### config.mk
export PLATFORM = ihp-sg13g2
export DESIGN_NAME = regfile_wb_arbiter
export DESIGN_NICKNAME = d
export VERILOG_FILES = /design/src/rtl/regfile_wb_arbiter.sv
export SDC_FILE = /design/constraint.sdc
export NUM_CORES = 1
export LEC_CHECK = 0
export ABC_AREA = 1
export BUFFER_PORTS_ARGS = -buffer_cell sg13g2_buf_2
export CELL_PAD_IN_SITES_DETAIL_PLACEMENT = 0
export CELL_PAD_IN_SITES_GLOBAL_PLACEMENT = 1
export CORE_UTILIZATION = 42
export DETAILED_ROUTE_END_ITERATION = 10
export GPL_ROUTABILITY_DRIVEN = 0
export HOLD_SLACK_MARGIN = 0.15
export PLACE_DENSITY = 0.87
export SLEW_MARGIN = 20
export SYNTH_ARGS = -nofsm -noshare
export SYNTH_HDL_FRONTEND = slang
export SYNTH_SLANG_ARGS = --single-unit
### constraint.sdc
create_clock -name i_clk -period 1.9 [get_ports i_clk]
set_clock_uncertainty 0.15 [all_clocks]
set_input_delay 0.285 -clock i_clk [delete_from_list [all_inputs] [get_ports i_clk]]
set_output_delay 0.285 -clock i_clk [all_outputs]
set_load 0.02 [all_outputs]
### src/rtl/regfile_wb_arbiter.sv
// regfile_wb_arbiter: merges ALU and buffered LSU results onto the register file write port, with kill and forwarding
module regfile_wb_arbiter #(
  parameter int DEPTH = 4,
  parameter int AW = 5,
  parameter int DW = 32
) (
  input  logic                   i_clk,
  input  logic                   i_rst,
  input  logic                   i_alu_valid,
  input  logic [AW-1:0]          i_alu_rd,
  input  logic [DW-1:0]          i_alu_data,
  input  logic                   i_lsu_valid,
  output logic                   o_lsu_ready,
  input  logic [AW-1:0]          i_lsu_rd,
  input  logic [DW-1:0]          i_lsu_data,
  output logic [AW-1:0]          o_wr_addr,
  output logic [DW-1:0]          o_wr_data,
  output logic                   o_wr_wren,
  input  logic [AW-1:0]          i_rs1_addr,
  input  logic [AW-1:0]          i_rs2_addr,
  output logic                   o_rs1_fwd_hit,
  output logic                   o_rs2_fwd_hit,
  output logic [DW-1:0]          o_rs1_fwd_data,
  output logic [DW-1:0]          o_rs2_fwd_data,
  output logic [$clog2(DEPTH):0] o_pending
);
  localparam int PW = $clog2(DEPTH);
  logic [AW-1:0] rd_q [DEPTH];
  logic [AW-1:0] rd_d [DEPTH];
  logic [DW-1:0] data_q [DEPTH];
  logic [DW-1:0] data_d [DEPTH];
  logic [DEPTH-1:0] kill_q, kill_d;
  logic [PW-1:0] head_q, head_d, tail_q, tail_d, idx;
  logic [PW:0] count_q, count_d;
  logic [AW-1:0] wr_addr_q, wr_addr_d;
  logic [DW-1:0] wr_data_q, wr_data_d;
  logic wr_wren_q, wr_wren_d, alu_win, push, pop, live;
  assign o_lsu_ready = count_q < (PW+1)'(DEPTH);
  assign o_wr_addr = wr_addr_q;
  assign o_wr_data = wr_data_q;
  assign o_wr_wren = wr_wren_q;
  // arbitration: ALU wins the output stage, otherwise the FIFO head drains; ALU writes kill older same-rd entries
  always_comb begin
    alu_win = i_alu_valid && i_alu_rd != '0;
    push = i_lsu_valid && o_lsu_ready && i_lsu_rd != '0;
    pop = !alu_win && count_q != '0;
    rd_d = rd_q;
    data_d = data_q;
    for (int i = 0; i < DEPTH; i++) kill_d[i] = kill_q[i] || (alu_win && rd_q[i] == i_alu_rd);
    if (push) begin
      rd_d[tail_q] = i_lsu_rd;
      data_d[tail_q] = i_lsu_data;
      kill_d[tail_q] = 1'b0;
    end
    head_d = pop ? head_q + PW'(1) : head_q;
    tail_d = push ? tail_q + PW'(1) : tail_q;
    count_d = count_q + (PW+1)'(push) - (PW+1)'(pop);
    wr_wren_d = alu_win || (pop && !kill_q[head_q]);
    wr_addr_d = alu_win ? i_alu_rd : pop ? rd_q[head_q] : wr_addr_q;
    wr_data_d = alu_win ? i_alu_data : pop ? data_q[head_q] : wr_data_q;
  end
  // live-entry count and forwarding: output stage is oldest, later live FIFO entries override it
  always_comb begin
    idx = '0;
    live = 1'b0;
    o_pending = '0;
    o_rs1_fwd_hit = wr_wren_q && i_rs1_addr != '0 && wr_addr_q == i_rs1_addr;
    o_rs2_fwd_hit = wr_wren_q && i_rs2_addr != '0 && wr_addr_q == i_rs2_addr;
    o_rs1_fwd_data = o_rs1_fwd_hit ? wr_data_q : '0;
    o_rs2_fwd_data = o_rs2_fwd_hit ? wr_data_q : '0;
    for (int i = 0; i < DEPTH; i++) begin
      idx = head_q + PW'(i);
      live = (PW+1)'(i) < count_q && !kill_q[idx];
      o_pending = o_pending + (PW+1)'(live);
      if (live && i_rs1_addr != '0 && rd_q[idx] == i_rs1_addr) begin
        o_rs1_fwd_hit = 1'b1;
        o_rs1_fwd_data = data_q[idx];
      end
      if (live && i_rs2_addr != '0 && rd_q[idx] == i_rs2_addr) begin
        o_rs2_fwd_hit = 1'b1;
        o_rs2_fwd_data = data_q[idx];
      end
    end
  end
  // state registers; reset discards all buffered writes
  always_ff @(posedge i_clk or negedge i_rst) begin
    if (!i_rst) begin
      for (int i = 0; i < DEPTH; i++) begin
        rd_q[i] <= '0;
        data_q[i] <= '0;
      end
      kill_q <= '0;
      head_q <= '0;
      tail_q <= '0;
      count_q <= '0;
      wr_addr_q <= '0;
      wr_data_q <= '0;
      wr_wren_q <= 1'b0;
    end else begin
      rd_q <= rd_d;
      data_q <= data_d;
      kill_q <= kill_d;
      head_q <= head_d;
      tail_q <= tail_d;
      count_q <= count_d;
      wr_addr_q <= wr_addr_d;
      wr_data_q <= wr_data_d;
      wr_wren_q <= wr_wren_d;
    end
  end
endmodule

Word-level counts from Yosys, hierarchy flattened. Cells that the tools add are included.

Register bits: 197. Bits in latches: 0. RAM bits: 0. Bits in read-only memories: 0. Bits of input ports: 88. Output and inout bits: 108. Word-level logic and storage cells: 176. Memories kept: 0.

Add/sub/neg operators: 9. $mul: 0. Div/mod/pow operators: 0. Order comparisons: 17. Eq/ne operators: 14. Shift-type cells: 0. Multiplexer cells: 63. Bitwise operators: 7. Reductions and logical operators: 51.

Operators by type and width (count): 32-bit 2-to-1 mux (21); 32-bit binary-select mux with 2-bit select (4); 128-bit bitwise mux (1); 5-bit == test (14); 32-bit demux with 2-bit select (1); 5-bit 2-to-1 mux (11); 5-bit binary-select mux with 2-bit select (4); 1-bit logical AND (35); 20-bit bitwise mux (1); 5-bit nonzero test (4); 3-bit greater-or-equal comparator, second input constant (5); 2-bit by 3-bit < comparator with 1-bit output, second input constant (5); 2-bit inverter with 3-bit output (5); 1-bit 2-to-1 mux (13); 5-bit demux with 2-bit select (1); 1-bit binary-select mux with 2-bit select (4); 3-bit by 1-bit adder with 3-bit output (2); 1-bit by 3-bit < comparator with 1-bit output, first input constant (2); 2-bit by 3-bit < comparator with 1-bit output, first input constant (2); 1-bit zero test (5); 1-bit logical OR (5); 2-bit by 1-bit adder with 2-bit output, second input constant (2); 2-bit adder, second input constant (2); 4-bit AND (1); 11 further kinds (11).

Longest topological paths before layout. Gate-level depths: netlist of the first run.

Depth in word-level cells: 10. Mapped depth: 18. Gate-level depth less buffers: 13.

Worst setup path before layout of the first run. OpenSTA, ideal clock, no wires.

Path type: reg2out. From: register head_q[0]. To: output port o_rs1_fwd_hit. Arrival: 1520 ps. Required time: 1465 ps. Setup slack: -55 ps. Cell stages (with the launch flop): 15. Buffers on the path: 6. Cells stage by stage: dfrbpq_1 -> buf_8 -> buf_16 -> xor2_1 -> buf_8 -> nand2_2 -> nand2_2 -> xnor2_1 -> nor2_1 -> nand3_1 -> buf_4 -> buf_16 -> buf_8 -> and2_1 -> nand4_1.

Cells in the longest elaborated chain, start to end: 10. Elaborated cells on any way between the ends: 51. Those cells by class: add/sub: 3; eq/ne: 4; mux: 24; bitwise: 4; reduce/logical: 16.

RTL lines: start: declaration (RTL line 33) `logic [PW-1:0] head_q, head_d, tail_q, tail_d, idx;`; start signal: assignment (RTL line 93) `head_q <= '0;`; start signal: assignment (RTL line 103) `head_q <= head_d;`; 2-bit by 1-bit adder with 2-bit output (tied with other cells) (RTL line 72) `idx = head_q + PW'(i);`; 2-bit inverter with 3-bit output (implied by the code) (tied with other cells) (RTL line 75) `if (live && i_rs1_addr != '0 && rd_q[idx] == i_rs1_addr) begin`; 5-bit binary-select mux with 2-bit select (tied with other cells) (RTL line 75); 5-bit 2-to-1 mux (implied by the code) (tied with other cells) (2 in series) (RTL line 75); 5-bit == test / 1-bit logical AND (equally long branches) (RTL line 75); 1-bit logical AND / 1-bit 2-to-1 mux (equally long branches) (RTL line 75); 1-bit 2-to-1 mux (2 in series) (RTL line 75); 1-bit 2-to-1 mux * (RTL line 75); end: declaration (RTL line 21) `output logic o_rs1_fwd_hit,`.

Every way passes the cells marked *; elsewhere a longest branch is shown, timed or not. The select of a mux whose other input is x is not followed.

Worst setup path in the final report of the first run.
From: register head_q[0]. To: output port o_rs2_fwd_data[19].

Cells in the longest elaborated chain, start to end: 10. Elaborated cells on any way between the ends: 63. Those cells by class: add/sub: 3; eq/ne: 4; mux: 36; bitwise: 4; reduce/logical: 16.

RTL lines: 2-bit by 1-bit adder with 2-bit output (tied with other cells) (RTL line 72); 2-bit inverter with 3-bit output (implied by the code) (tied with other cells) (RTL line 79, 81); 5-bit binary-select mux with 2-bit select (tied with other cells) (RTL line 79) `if (live && i_rs2_addr != '0 && rd_q[idx] == i_rs2_addr) begin`; 5-bit 2-to-1 mux (implied by the code) (tied with other cells) (2 in series) (RTL line 79); 5-bit == test / 1-bit logical AND (equally long branches) (RTL line 79); 1-bit logical AND / 32-bit 2-to-1 mux (equally long branches) (RTL line 79); 32-bit 2-to-1 mux (2 in series) (RTL line 79); 32-bit 2-to-1 mux * (RTL line 79); end: declaration (RTL line 24) `output logic [DW-1:0] o_rs2_fwd_data,`.

Marked as above.

==> impl_metrics.ini, run 1 <==
[setup_path]
r2r_start = head_q[0]
cp.required_ns = 1.46
rr_endpoint = o_wr_addr[0]
crit_fanout = 8
rrSetupSlack_ns = -0.68
cp_data_arrival_time_ns = 2.16
end_kind = primary output
ff2ff_path_depth = 27
start_kind = register
crit_type = reg2out

[grt]
grt_use_metal4 = 0.008512
antenna_found_initial = 0
grt.busiest_layer = Metal2
grt_start_max_net_pins = 17
gr-usage-metal3 = 0.2201
metal2_usage = 0.2900
grt_pass1_vias = 20560
grt_pass1_wl_um = 141500
gr-total-overflow = 0
track_usage = 0.1280

[min_path]
min_path_cells = 2
min_to = data_q[77]
hold_class = reg2reg
hold_path.startpoint = data_q[77]

[place]
portBuffers = 195
hpwl_um = 75060
placed_cells = 3303
placed_area_um2 = 36950

[timing]
setup_viol = 70
drv_slew = 0
fin_crit_sh = 1.366
rsz0062_at_grt = true
drv_fanout = 1
timing.final.ws_setup_ns = -0.6945
tightest_slew_ns = 0.3469
max_freq_mhz = 385.4
hold_ws_ns = 0.1579
finalHoldViolations = 0
layout_min_cycle_time_ns = 2.594
max-slew-margin-rel = 0.8616

[pwr]
p_int_uw = 20890
power_density_nw_per_um2 = 868.3
peakVddDrop_uv = 30590
combPwrFrac = 0.633
clock_power_share = 0.107
netSwitchingFraction = 0.4295
switchingPower_uw = 15730
leakagePower_uw = 2.274
seq_power_share = 0.260

[yosys]
synth.distinct_cells = 31
netlist_instances = 2607
syn_nets = 2695
synth_seq_cells = 197
synth_area_um2 = 31110
ys_seq_area_frac = 0.3102
syn_area_per_cell_um2 = 11.93
ys_warn_count = 1

[die]
coreArea_um2 = 72910
die_w_um = 307.2
die-area_um2 = 94350
rows = 71
pin_count = 196
taps = 0
start_util = 0.4267
die_y_um = 307.2

[routing]
num_vias = 20870
viasPerCell = 5.961
drc = 0
wl_per_cell_um = 26.92
drtAntennaViolNets = 0
firstDrtPassIters = 6
drtIter0Drc = 1690
routed_wl_um = 94250

[clocking]
htree_levels = 5
cts-root-buf = buf_8
cts_sinks = 197
cts_buffers = 49
insertion_delay_ns = 0.40
clk_path_buf_depth = 3
tritoncts = done
cts.clk_slew.worst_paths_ns = 0.03

[outcome]
violations = max-fanout violations, negative setup slack
status = finished, violations left

[final_layout]
drive_gt1_frac = 0.2222
insertedDiodeCount = 0
area_growth_pct = 35.57
design_area_um2 = 42180
num-nets-final = 3586
stdcell_count = 3501

[flow_run]
cap_violations = 0
cell usage in the layout (no fill, tap or decap), types with 2 or more instances in the layout:
master and n:
buf_1 549, nand2_1 449, nor2_1 323, o21ai_1 312, buf_2 247, nand3_1 205, dfrbpq_1 195, buf_8 173
inv_1 169, a21oi_1 141, nand2b_1 137, nand2_2 97, dlygate4sd3_1 78, a21oi_2 70, nor2_2 69, buf_4 50
xnor2_1 48, nor2b_1 48, nor3_1 31, buf_16 25, nor2b_2 22, xor2_1 17, nor3_2 15, nand4_1 12
inv_2 3, and2_1 3, inv_8 2, a22oi_1 2, dfrbpq_2 2
final cells by class:
cell class,instances,area (um^2)
Multi-Input combinational cell,2008,18100
Timing Repair Buffer,1073,11940
Inverter,169,950.7
Clock buffer,49,1504
Sequential cell,197,9654
Clock inverter,5,27.22
Fill cell,3975,30740
sequential cells by signal (all words and copies together), names as in the netlist:
name and cells:
data_q 128, kill_q 4, o_wr_data 32, o_wr_wren 1, tail_q 2, head_q 2
count_q 3, rd_q 20, o_wr_addr 5
worst max-delay path: stages (launching register included):
cell and delay [ns]:
dfrbpq_2 0.20, buf_8 0.09, inv_8 0.04, buf_16 0.07, nand2_2 0.03, nand3_1 0.12
nand2_2 0.08, buf_2 0.09, xnor2_1 0.10, nand2_2 0.07, nor2_2 0.12, buf_8 0.11
nand2_2 0.08, buf_8 0.11, buf_16 0.08, nand2_2 0.03, nand3_1 0.12, nand2_2 0.06
a21oi_2 0.08, buf_8 0.10
worst max path at each step:
stage | startpoint | to | slack, ns | depth (start not counted)
6_report | head_q[0] | o_rs2_fwd_data[19] | -0.69 | 19
5_1_grt | head_q[0] | o_rs2_fwd_data[19] | -0.88 | 18
4_1_cts | head_q[0] | o_rs1_fwd_data[3] | -0.67 | 18
3_5_place_dp | head_q[0] | o_rs2_fwd_data[27] | -0.40 | 18
3_3_place_gp | head_q[1] | o_rs2_fwd_data[27] | -0.38 | 15
2_1_floorplan | head_q[0] | o_rs1_fwd_hit | -0.03 | 14
layer usage:
| layer | wire, um | share of wire | vias to the layer above |
|---|---|---|---|
| Metal5 | 188 | 0.0020 | - |
| Metal4 | 6696 | 0.071 | 34 |
| Metal3 | 44470 | 0.47 | 1020 |
| Metal2 | 42890 | 0.46 | 9527 |
| Metal1 | - | - | 10290 |
cells in the mapped netlist:
master | n | area, um^2
nand2_1 | 513 | 3723
nor2_1 | 355 | 2576
o21ai_1 | 312 | 2830
nand3_1 | 205 | 1860
dfrbpq_1 | 197 | 9651
inv_1 | 164 | 892.7
a21oi_1 | 153 | 1388
nand2b_1 | 138 | 1252
buf_1 | 109 | 791.1
a21oi_2 | 58 | 841.9
buf_2 | 56 | 508.0
nor2b_1 | 48 | 435.5
xnor2_1 | 48 | 696.7
nor3_1 | 42 | 381.0
nor2_2 | 37 | 402.8
nand2_2 | 33 | 359.3
buf_8 | 32 | 754.8
buf_4 | 25 | 362.9
nor2b_2 | 22 | 279.4
xor2_1 | 17 | 246.8
nand4_1 | 12 | 130.6
buf_16 | 11 | 499.0
and2_1 | 4 | 36.29
nor3_2 | 4 | 65.32
inv_2 | 3 | 21.77
a22oi_1 | 2 | 21.70
inv_8 | 2 | 36.29
nor4_1 | 2 | 21.77
a21o_1 | 1 | 12.70
mux2_1 | 1 | 18.14
nand3b_1 | 1 | 12.70
power groups by stage:
stage          Combinational [uW]  Clock, uW  Sequential (uW)
2_1_floorplan               11800          0             9130
3_3_place_gp                19200          0             9430
3_5_place_dp                19800          0             9510
4_1_cts                     22000       3920             9500
5_1_grt                     24900       4100             9690
6_report                    23200       3930             9510
stage by stage:
stage | TNS (ns) | utilization | total power (uW) | setup slack [ns]
final | -43.86 | 0.5784 | 36620 | -0.6945
after detailed placement | -21.37 | 0.5068 | 29350 | -0.4013
after global placement | -18.53 | 0.5065 | 28650 | -0.3768
after floorplan | -0.02710 | - | 20900 | -0.02710
after CTS | -43.16 | 0.5711 | 35420 | -0.6742
after global routing | -56.41 | 0.5784 | 38710 | -0.8799
repair_timing:
item	4_1_cts	5_1_grt
gates resized for setup	177	80
gates cloned	0	0
endpoints found under the hold margin	193	0
setup buffers	60	15
setup endpoints to repair	69	71
pin swaps	56	45
hold buffers	78	0
cell families (layout without fill, tap and decap cells):
family,after synthesis,after routing,share of synthesized area
and+or+nand+nor,1416,1416,0.3708
AOI/OAI and AO/OA,526,526,0.1638
buffers and inverters,402,1296,0.1243
DFF,197,197,0.3102
xor gates and xnor gates,65,65,0.03033
muxes,1,1,0.0005832
Power figures use the tool's default switching activity.
==> inputs of run 2 (changes only) <==
GPL_TIMING_DRIVEN = 0   (was default)
==> impl_metrics.ini, run 2 (synthesized netlist as in run 1, its figures left out) <==
[die]
die_y_um = 307.2
coreArea_um2 = 72910
start_util = 0.4267
rows = 71
die_w_um = 307.2
pin_count = 196
die-area_um2 = 94350
taps = 0

[outcome]
status = finished, violations left
violations = max-fanout violations, negative setup slack

[timing]
drv_slew = 0
max-slew-margin-rel = 0.8641
tightest_slew_ns = 0.3409
tns_ns = -63.89
timing.final.ws_setup_ns = -0.9846
drv_fanout = 1
finalHoldViolations = 0
rsz0062_at_grt = true
fin_crit_sh = 1.518
setup_viol = 92
max_freq_mhz = 346.7
layout_min_cycle_time_ns = 2.885

[grt]
antenna_found_initial = 0
grt_pass1_vias = 20660
grt_start_max_net_pins = 17
track_usage = 0.1449
grt_pass1_wl_um = 155100
gr-total-overflow = 0

[final_layout]
largest-register = data_q
most-common-layout-cells = nand2_1 (410), buf_1 (332), o21ai_1 (312)
drive_gt1_frac = 0.3038
final_common_cell = nand2_1
insertedDiodeCount = 0
area_growth_pct = 44.61
num-nets-final = 3488
largest_reg_flops = 128
stdcell_count = 3403

[min_path]
hold_class = reg2reg
hold_path.startpoint = data_q[16]
min_path_cells = 2
min_to = data_q[16]

[routing]
wl_per_cell_um = 32.69
num_vias = 22100
viasPerCell = 6.493
drc = 0
routed_wl_um = 111300
firstDrtPassIters = 5
drtIter0Drc = 2132
drtAntennaViolNets = 0

[clocking]
cts_buffers = 49
cts_sinks = 197
htree_levels = 5
insertion_delay_ns = 0.39
clk_path_buf_depth = 3
tritoncts = done
cts-root-buf = buf_8
cts.clk_slew.worst_paths_ns = 0.03

[setup_path]
critical_path.max_stage_delay_ns = 0.21
rr_endpoint = o_wr_addr[4]
critPathSlowestCell = dfrbpq_2
cp.required_ns = 1.46
ff2ff_path_depth = 32
crit_type = reg2out
end_kind = primary output
crit_chain = buf_16 -> buf_16 -> buf_16 -> buf_16 -> buf_16 -> buf_16 -> nor2_2 -> buf_1 -> a21oi_2 -> nand2_2 -> buf_2 -> nand2_2 -> xnor2_1 -> nor2_1 -> nand2_2 -> buf_8 -> buf_16 -> buf_16 -> nor3_2 -> nor2b_1 -> nand2_2 -> a21oi_2 -> buf_8
crit_fanout = 8
start_kind = register
r2r_start = head_q[0]
rrSetupSlack_ns = -0.82
timing.critical_path.mode_cell = buf_16
cp_data_arrival_time_ns = 2.45

[pwr]
combPwrFrac = 0.675
p_int_uw = 23060
peakVddDrop_uv = 51810
leakagePower_uw = 2.211
netSwitchingFraction = 0.4311
clock_power_share = 0.097
power_density_nw_per_um2 = 901.0
switchingPower_uw = 17470
seq_power_share = 0.228

[place]
hpwl_um = 84360
placed_cells = 3001
portBuffers = 181

[flow_run]
cap_violations = 0
run 2: cell count changes in the layout (fill, tap and decap cells not counted), moves of 6 or more:
cell     change
a21oi_1     -14
a21oi_2     +14
buf_1      -217
buf_16      +70
buf_2       +41
buf_8        +9
nand2_1     -39
nand2_2     +39
nor2_1      -60
nor2_2      +60
nor2b_1      -6
nor2b_2      +6
nor3_1      -22
nor3_2      +22
run 2: stage by stage:
step / power (uW) / utilization / setup slack, ns / hold WS, ns / cell area (um^2)
finish: 40530 / 0.6170 / -0.9846 / 0.1540 / 44990
global route: 42370 / 0.6170 / -1.151 / 0.1667 / 44990
CTS: 36670 / 0.5791 / -0.9971 / 0.1510 / 42220
detailed placement: 27800 / 0.4710 / -1.536 / 0.1278 / 34340
global placement: 26300 / 0.4498 / -1.173 / 0.1200 / 32800
floorplan: 20900 / - / -0.02710 / 0.1105 / 31150
run 2: layer usage:
layer	wire length [um]	part of all wire	global-route usage
Metal2	50140	0.45	0.3459
Metal3	48220	0.43	0.2301
Metal4	12510	0.11	0.01603
Metal5	393	0.0035	0
run 2: layout make-up:
type / instances / area, um^2
repair buffers: 748 / 10490
fillers: 3666 / 27930
clock inverters: 5 / 27.22
plain buffers: 227 / 3627
clock buffers: 49 / 1504
multi-input cells: 2008 / 18720
inverters: 169 / 972.5
flip-flops and latches: 197 / 9654
run 2: how the worst max path moves through the flow:
stage,startpoint,to,slack (ns),depth (start not counted)
detailed placement,head_q[0],o_rs1_fwd_data[21],-1.54,24
global placement,i_rst,data_q[82],-1.17,1
global route,head_q[0],o_rs2_fwd_data[4],-1.15,23
CTS,head_q[0],o_rs2_fwd_data[2],-1.0,23
floorplan,head_q[0],o_rs1_fwd_hit,-0.03,14
finish,head_q[0],o_rs2_fwd_data[4],-0.98,23
run 2: what timing repair did:
action	in CTS	in global routing
gates resized for setup	492	316
setup buffers	185	124
endpoints found under the hold margin	190	1
hold buffers	80	2
endpoints found under the setup margin	158	226
pin swaps	194	237
run 2: critical path, delay by kind of cell (launching register included):
family | cells | cell delay [ns]
xor gates and xnor gates | 1 | 0.13
buffers and inverters | 12 | 0.99
DFF | 1 | 0.21
AOI/OAI and AO/OA | 2 | 0.15
and+or+nand+nor | 8 | 0.56
run 2: power groups by stage:
stage	registers (uW)	logic, uW	clock network, uW
after floorplan	9130	11800	0
after global placement	9190	17100	0
after detailed placement	9210	18600	0
after CTS	9170	23600	3900
after global routing	9380	28900	4070
final	9250	27400	3920
==> inputs of run 3 (changes only) <==
CORE_UTILIZATION = 30   (was 42)
PLACE_DENSITY = default   (was 0.87)
PLACE_DENSITY_LB_ADDON = 0.1   (was default)
==> impl_metrics.ini, run 3 (synthesized netlist as in run 1, its figures left out) <==
[timing]
drv_slew = 0
tns_ns = -55.49
max-slew-margin-rel = 0.8572
tightest_slew_ns = 0.3580
timing.final.ws_setup_ns = -0.8893
rsz0062_at_grt = true
max_freq_mhz = 358.5
fin_crit_sh = 1.468
drv_fanout = 1
layout_min_cycle_time_ns = 2.789
setup_viol = 69
finalHoldViolations = 0

[grt]
grt_pass1_wl_um = 172400
gr-total-overflow = 0
antenna_found_initial = 0
grt_start_max_net_pins = 17
grt_pass1_vias = 20590
track_usage = 0.1253

[die]
coreArea_um2 = 102100
rows = 84
die-area_um2 = 127500
die_y_um = 357.0
taps = 0
die_w_um = 357.0
start_util = 0.3047
pin_count = 196

[place]
hpwl_um = 100800
portBuffers = 181
placed_cells = 3003

[final_layout]
nFillCells = 6600
stdcell_count = 3290
area_growth_pct = 40.21
largest_reg_flops = 128
insertedDiodeCount = 0
most-common-layout-cells = nand2_1 (476), o21ai_1 (312), nor2_1 (284)
final_common_cell = nand2_1
largest-register = data_q
drive_gt1_frac = 0.2675
num-nets-final = 3375

[routing]
drc = 0
firstDrtPassIters = 9
drtAntennaViolNets = 0
drtIter0Drc = 1341
wl_per_cell_um = 37.43
num_vias = 20150
viasPerCell = 6.125
routed_wl_um = 123100

[clocking]
cts_sinks = 197
htree_levels = 5
cts-root-buf = buf_16
insertion_delay_ns = 0.32
clk_path_buf_depth = 3
tritoncts = done
cts.clk_slew.worst_paths_ns = 0.02
cts_buffers = 49

[setup_path]
end_kind = primary output
cp_data_arrival_time_ns = 2.35
crit_type = reg2out
crit_fanout = 5
cp.required_ns = 1.46
start_kind = register

[pwr]
leakagePower_uw = 3.988
power_density_nw_per_um2 = 915.8
peakVddDrop_uv = 39300

[outcome]
violations = max-fanout violations, negative setup slack
status = finished, violations left

[min_path]
hold_class = reg2reg

[flow_run]
cap_violations = 0
-- run 3: per-layer routing --
| layer | wire length [um] | vias up | track usage |
|---|---|---|---|
| Metal1 | - | 9879 | - |
| Metal5 | 693 | - | 0.001965 |
| Metal4 | 4736 | 27 | 0.003344 |
| Metal2 | 56950 | 9572 | 0.2751 |
| Metal3 | 60770 | 673 | 0.2243 |
-- run 3: path summary, 6_finish.rpt --
check                      startpoint           endpoint  slack (ns)  cells past startpoint
max in group asynchronous       i_rst         data_q[50]        0.49                      5
hold / removal             data_q[10]         data_q[10]        0.15                      2
min in group asynchronous       i_rst       o_wr_data[9]        0.33                      2
setup reg to reg            head_q[0]      o_wr_data[12]        0.05                     16
setup / recovery            head_q[0]  o_rs1_fwd_data[2]       -0.89                     19
hold reg to reg            data_q[10]         data_q[10]        0.15                      2
-- run 3: through the flow --
step	util	instance area, um^2	setup WS [ns]	total power, uW	hold slack (ns)
3_5_place_dp	0.3364	34360	-1.922	28640	0.1258
5_1_grt	0.4272	43620	-1.104	42290	0.1644
3_3_place_gp	0.3212	32800	-1.511	27420	0.1245
4_1_cts	0.4207	42960	-0.9860	39050	0.1506
6_report	0.4272	43620	-0.8893	39950	0.1510
2_1_floorplan	-	31150	-0.02710	20900	0.1105
-- run 3: worst max-delay path, stage by stage (launching register included) --
cell      delay [ns]
dfrbpq_2        0.23
buf_16          0.10
buf_16          0.07
buf_2           0.08
nand2_1         0.08
nand3_1         0.06
buf_4           0.11
buf_1           0.07
buf_1           0.06
nand3_1         0.09
nand2_2         0.07
nand2_1         0.07
nor2_2          0.15
buf_8           0.12
buf_1           0.08
nand3_1         0.23
nand3_1         0.10
nand2_2         0.08
a21oi_2         0.10
buf_8           0.10
-- run 3: where the power goes --
group	switching [uW]	internal, uW
registers	910	8280
logic	14500	10900
clock network	1690	3750
-- run 3: timing repair --
item,in CTS,in global routing
resized for setup,519,122
hold buffers,77,0
setup endpoints to repair,205,233
endpoints found under the hold margin,186,0
pin swaps,168,69
setup buffers,190,20
-- run 3: area by class of cell --
| class | count | area (um^2) | share of cell area |
|---|---|---|---|
| clock buffers | 49 | 2223 | 0.05095 |
| flip-flops and latches | 197 | 9654 | 0.2213 |
| repair buffers | 633 | 8970 | 0.2056 |
| inverters | 169 | 972.5 | 0.02230 |
| plain buffers | 229 | 3565 | 0.08174 |
| clock inverters | 5 | 27.22 | 0.0006239 |
| multi-input cells | 2008 | 18210 | 0.4174 |
